## config.mk

```make
export PLATFORM = asap7
export DESIGN_NAME = cordic_acc_slave
export DESIGN_NICKNAME = d
export VERILOG_FILES = /design/src/rtl/cordic_acc_pkg.sv /design/src/rtl/cordic_acc_slave_square_pipe.sv /design/src/rtl/cordic_acc_slave.sv
export SDC_FILE = /design/constraint.sdc
export NUM_CORES = 2
export LEC_CHECK = 0
export BUFFER_PORTS_ARGS = -buffer_cell BUFx2_ASAP7_75t_R
export CORE_ASPECT_RATIO = 1.2
export CORE_MARGIN = 1
export CORE_UTILIZATION = 50
export CORNER = BC
export DETAILED_ROUTE_END_ITERATION = 12
export PLACE_DENSITY = 0.66
export SYNTH_ARGS = -nofsm -noshare
export SYNTH_HDL_FRONTEND = slang
export SYNTH_SLANG_ARGS = --single-unit
export TNS_END_PERCENT = 1
```

## constraint.sdc

```tcl
# times in ps, capacitances in fF
create_clock -name clk -period 1920 [get_ports clk]
set_input_delay 576 -clock clk [delete_from_list [all_inputs] [get_ports clk]]
set_output_delay 576 -clock clk [all_outputs]
set_load 0.5 [all_outputs]
```

## src/rtl/cordic_acc_pkg.sv

```systemverilog
// Shared definitions for cordic_acc_slave: register offsets, STATUS layout
// and the tag carried alongside each sample through the square pipeline.
package cordic_acc_pkg;

  localparam logic [1:0] RegData   = 2'd0;
  localparam logic [1:0] RegResult = 2'd1;
  localparam logic [1:0] RegStatus = 2'd2;
  localparam logic [1:0] RegRsvd   = 2'd3;

  localparam int unsigned StatusBusyBit = 0;
  localparam int unsigned StatusPendLsb = 1;
  localparam int unsigned StatusPendW   = 7;
  localparam int unsigned StatusCntLsb  = 8;
  localparam int unsigned StatusCntW    = 16;
  localparam int unsigned StatusOvfBit  = 24;

  // Wide enough for the largest supported channel count (16).
  localparam int unsigned MaxChW = 4;

  typedef struct packed {
    logic              valid;
    logic [MaxChW-1:0] ch;
  } pipe_tag_t;

endpackage

```

## src/rtl/cordic_acc_slave_square_pipe.sv

```systemverilog
// square_pipe: computes (x*x) >>> FRAC_W and delays it LAT cycles together
// with its valid/channel tag.
module square_pipe
  import cordic_acc_pkg::*;
#(
  parameter int unsigned DATA_W = 32,
  parameter int unsigned FRAC_W = 16,
  parameter int unsigned LAT    = 6
) (
  input  logic              clk,
  input  logic              reset_n,
  input  pipe_tag_t         in_tag,
  input  logic [DATA_W-1:0] in_data,
  output pipe_tag_t         out_tag,
  output logic [DATA_W-1:0] out_term
);

  logic signed [2*DATA_W-1:0] x_ext;
  logic signed [2*DATA_W-1:0] prod;
  logic [DATA_W-1:0]          term;

  pipe_tag_t         tag_q  [LAT];
  logic [DATA_W-1:0] term_q [LAT];

  assign x_ext = {{DATA_W{in_data[DATA_W-1]}}, in_data};
  assign prod  = x_ext * x_ext;
  assign term  = DATA_W'(prod >>> FRAC_W);

  always_ff @(posedge clk) begin
    if (!reset_n) begin
      for (int i = 0; i < int'(LAT); i++) begin
        tag_q[i]  <= '0;
        term_q[i] <= '0;
      end
    end else begin
      tag_q[0]  <= in_tag;
      term_q[0] <= term;
      for (int i = 1; i < int'(LAT); i++) begin
        tag_q[i]  <= tag_q[i-1];
        term_q[i] <= term_q[i-1];
      end
    end
  end

  assign out_tag  = tag_q[LAT-1];
  assign out_term = term_q[LAT-1];

endmodule

```

## src/rtl/cordic_acc_slave.sv

```systemverilog
// Multi-channel sum-of-squares accumulator behind an Avalon-MM slave.
// Define CORDIC_ACC_SATURATE_EN for saturating accumulation with sticky OVF.
module cordic_acc_slave
  import cordic_acc_pkg::*;
#(
  parameter int unsigned NUM_CH   = 4,
  parameter int unsigned DATA_W   = 32,
  parameter int unsigned FRAC_W   = 16,
  parameter int unsigned TERM_LAT = 6,
  localparam int unsigned ADDR_W  = $clog2(NUM_CH) + 2
) (
  input  logic              clk,
  input  logic              reset_n,
  input  logic              read,
  input  logic              write,
  input  logic [ADDR_W-1:0] address,
  input  logic [DATA_W-1:0] writedata,
  output logic [DATA_W-1:0] readdata,
  output logic              readdatavalid
);

  localparam int unsigned PendW = $clog2(TERM_LAT + 2);

  logic [MaxChW-1:0] addr_ch;
  logic [1:0]        addr_reg;
  logic              ch_ok, inject, clear_any;
  pipe_tag_t         in_tag, out_tag;
  logic [DATA_W-1:0] out_term;

  logic [DATA_W-1:0] acc_q  [NUM_CH];
  logic [DATA_W-1:0] acc_d  [NUM_CH];
  logic [15:0]       cnt_q  [NUM_CH];
  logic [15:0]       cnt_d  [NUM_CH];
  logic [PendW-1:0]  pend_q [NUM_CH];
  logic [PendW-1:0]  pend_d [NUM_CH];
`ifdef CORDIC_ACC_SATURATE_EN
  logic [NUM_CH-1:0] ovf_q, ovf_d;
`endif
  logic [NUM_CH-1:0] clr_vec, inj_vec, emg_vec;
  logic [DATA_W-1:0] rd_sel, readdata_q;
  logic [31:0]       status;
  logic              readdatavalid_q;

  assign addr_ch   = MaxChW'(address >> 2);
  assign addr_reg  = address[1:0];
  assign ch_ok     = 32'(addr_ch) < NUM_CH;
  assign inject    = write && ch_ok && (addr_reg == RegData);
  assign clear_any = write && ch_ok && (addr_reg == RegResult);
  assign in_tag    = '{valid: inject, ch: addr_ch};

  square_pipe #(
    .DATA_W (DATA_W),
    .FRAC_W (FRAC_W),
    .LAT    (TERM_LAT)
  ) u_square_pipe (
    .clk      (clk),
    .reset_n  (reset_n),
    .in_tag   (in_tag),
    .in_data  (writedata),
    .out_tag  (out_tag),
    .out_term (out_term)
  );

  always_comb begin
    clr_vec = '0;
    inj_vec = '0;
    emg_vec = '0;
    for (int c = 0; c < int'(NUM_CH); c++) begin
      clr_vec[c] = clear_any && (addr_ch == MaxChW'(c));
      inj_vec[c] = inject && (addr_ch == MaxChW'(c));
      emg_vec[c] = out_tag.valid && (out_tag.ch == MaxChW'(c));
    end
  end

  // Clear is applied before the emerging term, so a coincident term survives.
  always_comb begin
    logic [DATA_W-1:0] base;
    logic [DATA_W-1:0] sum;
    logic [15:0]       cnt_base;
    base     = '0;
    sum      = '0;
    cnt_base = '0;
`ifdef CORDIC_ACC_SATURATE_EN
    ovf_d    = '0;
`endif
    for (int c = 0; c < int'(NUM_CH); c++) begin
      base     = clr_vec[c] ? '0 : acc_q[c];
      cnt_base = clr_vec[c] ? '0 : cnt_q[c];
      sum      = base + out_term;
      acc_d[c] = base;
      cnt_d[c] = cnt_base;
`ifdef CORDIC_ACC_SATURATE_EN
      ovf_d[c] = !clr_vec[c] && ovf_q[c];
`endif
      if (emg_vec[c]) begin
`ifdef CORDIC_ACC_SATURATE_EN
        if ((base[DATA_W-1] == out_term[DATA_W-1]) && (sum[DATA_W-1] != base[DATA_W-1])) begin
          acc_d[c] = base[DATA_W-1] ? {1'b1, {(DATA_W-1){1'b0}}} : {1'b0, {(DATA_W-1){1'b1}}};
          ovf_d[c] = 1'b1;
        end else begin
          acc_d[c] = sum;
        end
`else
        acc_d[c] = sum;
`endif
        cnt_d[c] = cnt_base + 16'd1;
      end
      pend_d[c] = pend_q[c] + PendW'(inj_vec[c]) - PendW'(emg_vec[c]);
    end
  end

  always_comb begin
    rd_sel = '0;
    status = '0;
    for (int c = 0; c < int'(NUM_CH); c++) begin
      if (addr_ch == MaxChW'(c)) begin
        status[StatusBusyBit]                = pend_q[c] != '0;
        status[StatusPendLsb +: StatusPendW] = StatusPendW'(pend_q[c]);
        status[StatusCntLsb +: StatusCntW]   = cnt_q[c];
`ifdef CORDIC_ACC_SATURATE_EN
        status[StatusOvfBit]                 = ovf_q[c];
`endif
        case (addr_reg)
          RegResult: rd_sel = acc_q[c];
          RegStatus: rd_sel = DATA_W'(status);
          default:   rd_sel = '0;
        endcase
      end
    end
  end

  always_ff @(posedge clk) begin
    if (!reset_n) begin
      for (int c = 0; c < int'(NUM_CH); c++) begin
        acc_q[c]  <= '0;
        cnt_q[c]  <= '0;
        pend_q[c] <= '0;
      end
`ifdef CORDIC_ACC_SATURATE_EN
      ovf_q <= '0;
`endif
      readdata_q      <= '0;
      readdatavalid_q <= 1'b0;
    end else begin
      for (int c = 0; c < int'(NUM_CH); c++) begin
        acc_q[c]  <= acc_d[c];
        cnt_q[c]  <= cnt_d[c];
        pend_q[c] <= pend_d[c];
      end
`ifdef CORDIC_ACC_SATURATE_EN
      ovf_q <= ovf_d;
`endif
      readdata_q      <= read ? rd_sel : '0;
      readdatavalid_q <= read;
    end
  end

  assign readdata      = readdata_q;
  assign readdatavalid = readdatavalid_q;

endmodule

```

==> qor.txt <==
M3 usage: 29.4%
Setup Skew: 11.9 ps
nets: 6542
clock root cell: BUFx8
most frequent cells in the layout: INVx1 (1087), XNOR2x2 (627), AND2x2 (626), FAx1 (562), DFFHQNx1 (447)
Ports: 73
I/O Buffers: 72
ANT cells: 0
Arr. time, crit path: 1416 ps
Slew HR: 25.5%
Mapped Cells: 6164
Seq/Total Area, Yosys: 17.6%
Slew Limit Fails: 0
Unique masters post-synth: 46
global route total overflow: 0
Fin. Hold Viols: 0
Die X: 37.1 um
fin crit share: 70.3%
slowest stage delay, CP: 57 ps
drt drc: 0
setup TNS: 0 ps
total track usage: 11.9%
Post-Syn Nets: 6766
CP required: 1986 ps
Syn Area/Cell: 0.120 um2
Worst-Margin Slew: 238 ps
number of maximum-capacitance violations: 0
die area: 1640 um2
postcts setup bufs: 0
CTS Buf Count: 23
Yosys warning count: 3
Layout area overhead: 0.680%
achievable frequency: 741 MHz
crit path launch type: primary input
Skew-Pair Late Insertion Delay: 80 ps
Crit. End Element: flop
commonest non-fill, non-tap cell in the layout: INVx1
H-tree Lvls: 1
TritonRoute pass-1 iters: 6
Placer Congestion: 0.608
row count: 155
Crit path top cell by count: FAx1
Routed Antenna Nets: 0
Setup violations, final: 0
DIE HEIGHT: 44.1 um
Max clock buf depth: 3
Starting Density: 50.4%
largest net degree at the start of global routing: 104
DP HPWL: 12500 um
critical path fanouts, max: 46
vias: 48400
post-layout min period: 1350 ps
CTS tree: built
Vias/cell: 7.62
M2 usage: 24.1%
GR peak layer: M3
fraction of layout cells with a size suffix above 1: 40.0%
first-pass GRT wire length: 25000 um
number of synthesized register bits: 447
Wirelength per Cell: 2.57 um
number of global-route vias before repair: 46000
status: completed
Starting DRT DRC Count: 1117
critical path class: primary input to flop
mapped cell area: 740 um2
clock sinks: 447
drt total wl: 16300 um
CP max stage cell: FAx1
clk slew on worst S/H paths: 18 ps
unrepaired setup endpoints after global routing: no
CORE AREA: 1470 um2
PostCTS Resize Cnt: 0
Global Route M4 Usage: 1.08%
hold crit path type: flop to flop
Hold-fix buffers, CTS: 0
## path summary, 6_finish.rpt
kind / slack, ps / start / cells past startpoint / end
max: 570 / writedata[11] / 27 / u_square_pipe.term_q[0][28]
min: 20 / u_square_pipe.term_q[0][155] / 1 / u_square_pipe.term_q[0][187]
max reg2reg: 1369 / u_square_pipe.term_q[0][160] / 19 / acc_q[0][31]
min reg2reg: 20 / u_square_pipe.term_q[0][155] / 1 / u_square_pipe.term_q[0][187]
## critical path, delay by kind of cell
kind / cells / cell delay [ps]
adder cells (fa/ha/maj): 5 / 243
XOR/XNOR: 6 / 169
AND/OR/NAND/NOR: 7 / 165
AO/OA/AOI/OAI: 7 / 157
buffers and inverters: 2 / 67
## cell type report
type,count,area (um2)
repair buffers,98,8.06
clock inverters,13,3.22
inverters,1091,47.8
flip-flops and latches,447,130
well taps,388,11.3
clock buffers,29,7.95
multi-input cells,4279,536
fillers,7718,722
## synth_stat cells, drive strengths merged
| library cell | n | area, um2 |
|---|---|---|
| OR5 | 4 | 0.467 |
| AO33 | 1 | 0.146 |
| BUF | 347 | 25.6 |
| XOR2 | 166 | 26.6 |
| OA222 | 5 | 0.875 |
| INV | 1091 | 47.8 |
| NOR2 | 359 | 31.5 |
| AO21 | 160 | 14.0 |
| OA21 | 178 | 18.2 |
| OAI22 | 86 | 12.5 |
| AO211 | 4 | 0.933 |
| OR2 | 231 | 20.2 |
| AND3 | 115 | 10.1 |
| NAND2 | 236 | 20.6 |
| XNOR2 | 631 | 101 |
| OA211 | 66 | 7.70 |
| AO221 | 20 | 2.92 |
| AND4 | 28 | 2.86 |
| OA31 | 7 | 1.53 |
| AO22 | 15 | 1.97 |
| AO31 | 6 | 1.40 |
| AO32 | 58 | 6.77 |
| DFFHQN | 447 | 130 |
| FA | 562 | 115 |
| OAI21 | 54 | 6.30 |
| OR3 | 188 | 16.4 |
| OA22 | 27 | 3.94 |
| NAND3 | 6 | 0.962 |
| AOI211 | 11 | 1.92 |
| OA33 | 1 | 0.146 |
| AO222 | 2 | 0.350 |
| OR4 | 45 | 4.59 |
| AOI221 | 2 | 0.408 |
| NOR3 | 2 | 0.321 |
| MAJ | 288 | 37.8 |
| AND5 | 7 | 1.17 |
| AND2 | 626 | 54.8 |
| AOI21 | 76 | 8.86 |
| AOI22 | 6 | 0.875 |
## per-layer routing
metal	up-vias	part of all wire (%)	wire length, um
M3	2385	58	9470
M1	17500	-	-
M5	2	2.8	457
M7	-	0.0061	1
M4	249	6.9	1120
M6	2	0	0
M2	28200	32	5270
## sequential cells by signal, indices dropped and copies added, names as in the netlist
register,count
acc_q,128
readdata,32
readdatavalid,1
u_square_pipe.term_q,192
pend_q,12
u_square_pipe.tag_q,18
cnt_q,64
## metrics by stage
step                      worst slack (ps)  utilization [%]  area, um2  std cells  hold slack, ps
after floorplan                        565                -        740       6164            32.8
after global placement                 506             50.0        733       6302            32.9
after detailed placement               498             50.0        733       6302            33.0
after CTS                              583             50.8        744       6344            19.3
after global routing                   547             50.8        745       6345            23.1
final                                  570             50.8        745       6345            20.5
## logic make-up after synthesis
| family | count (synthesis) | synth area share, % |
|---|---|---|
| adders and majority gates | 850 | 20.6 |
| xor gates and xnor gates | 797 | 17.3 |
| AOI/OAI and AO/OA | 785 | 12.4 |
| and+or+nand+nor | 1847 | 22.2 |
| DFF | 447 | 17.6 |
| buffers and inverters | 1438 | 9.91 |
Power is not shown: default switching activity piles up to over one toggle a cycle in this logic, so the estimate is an artifact.
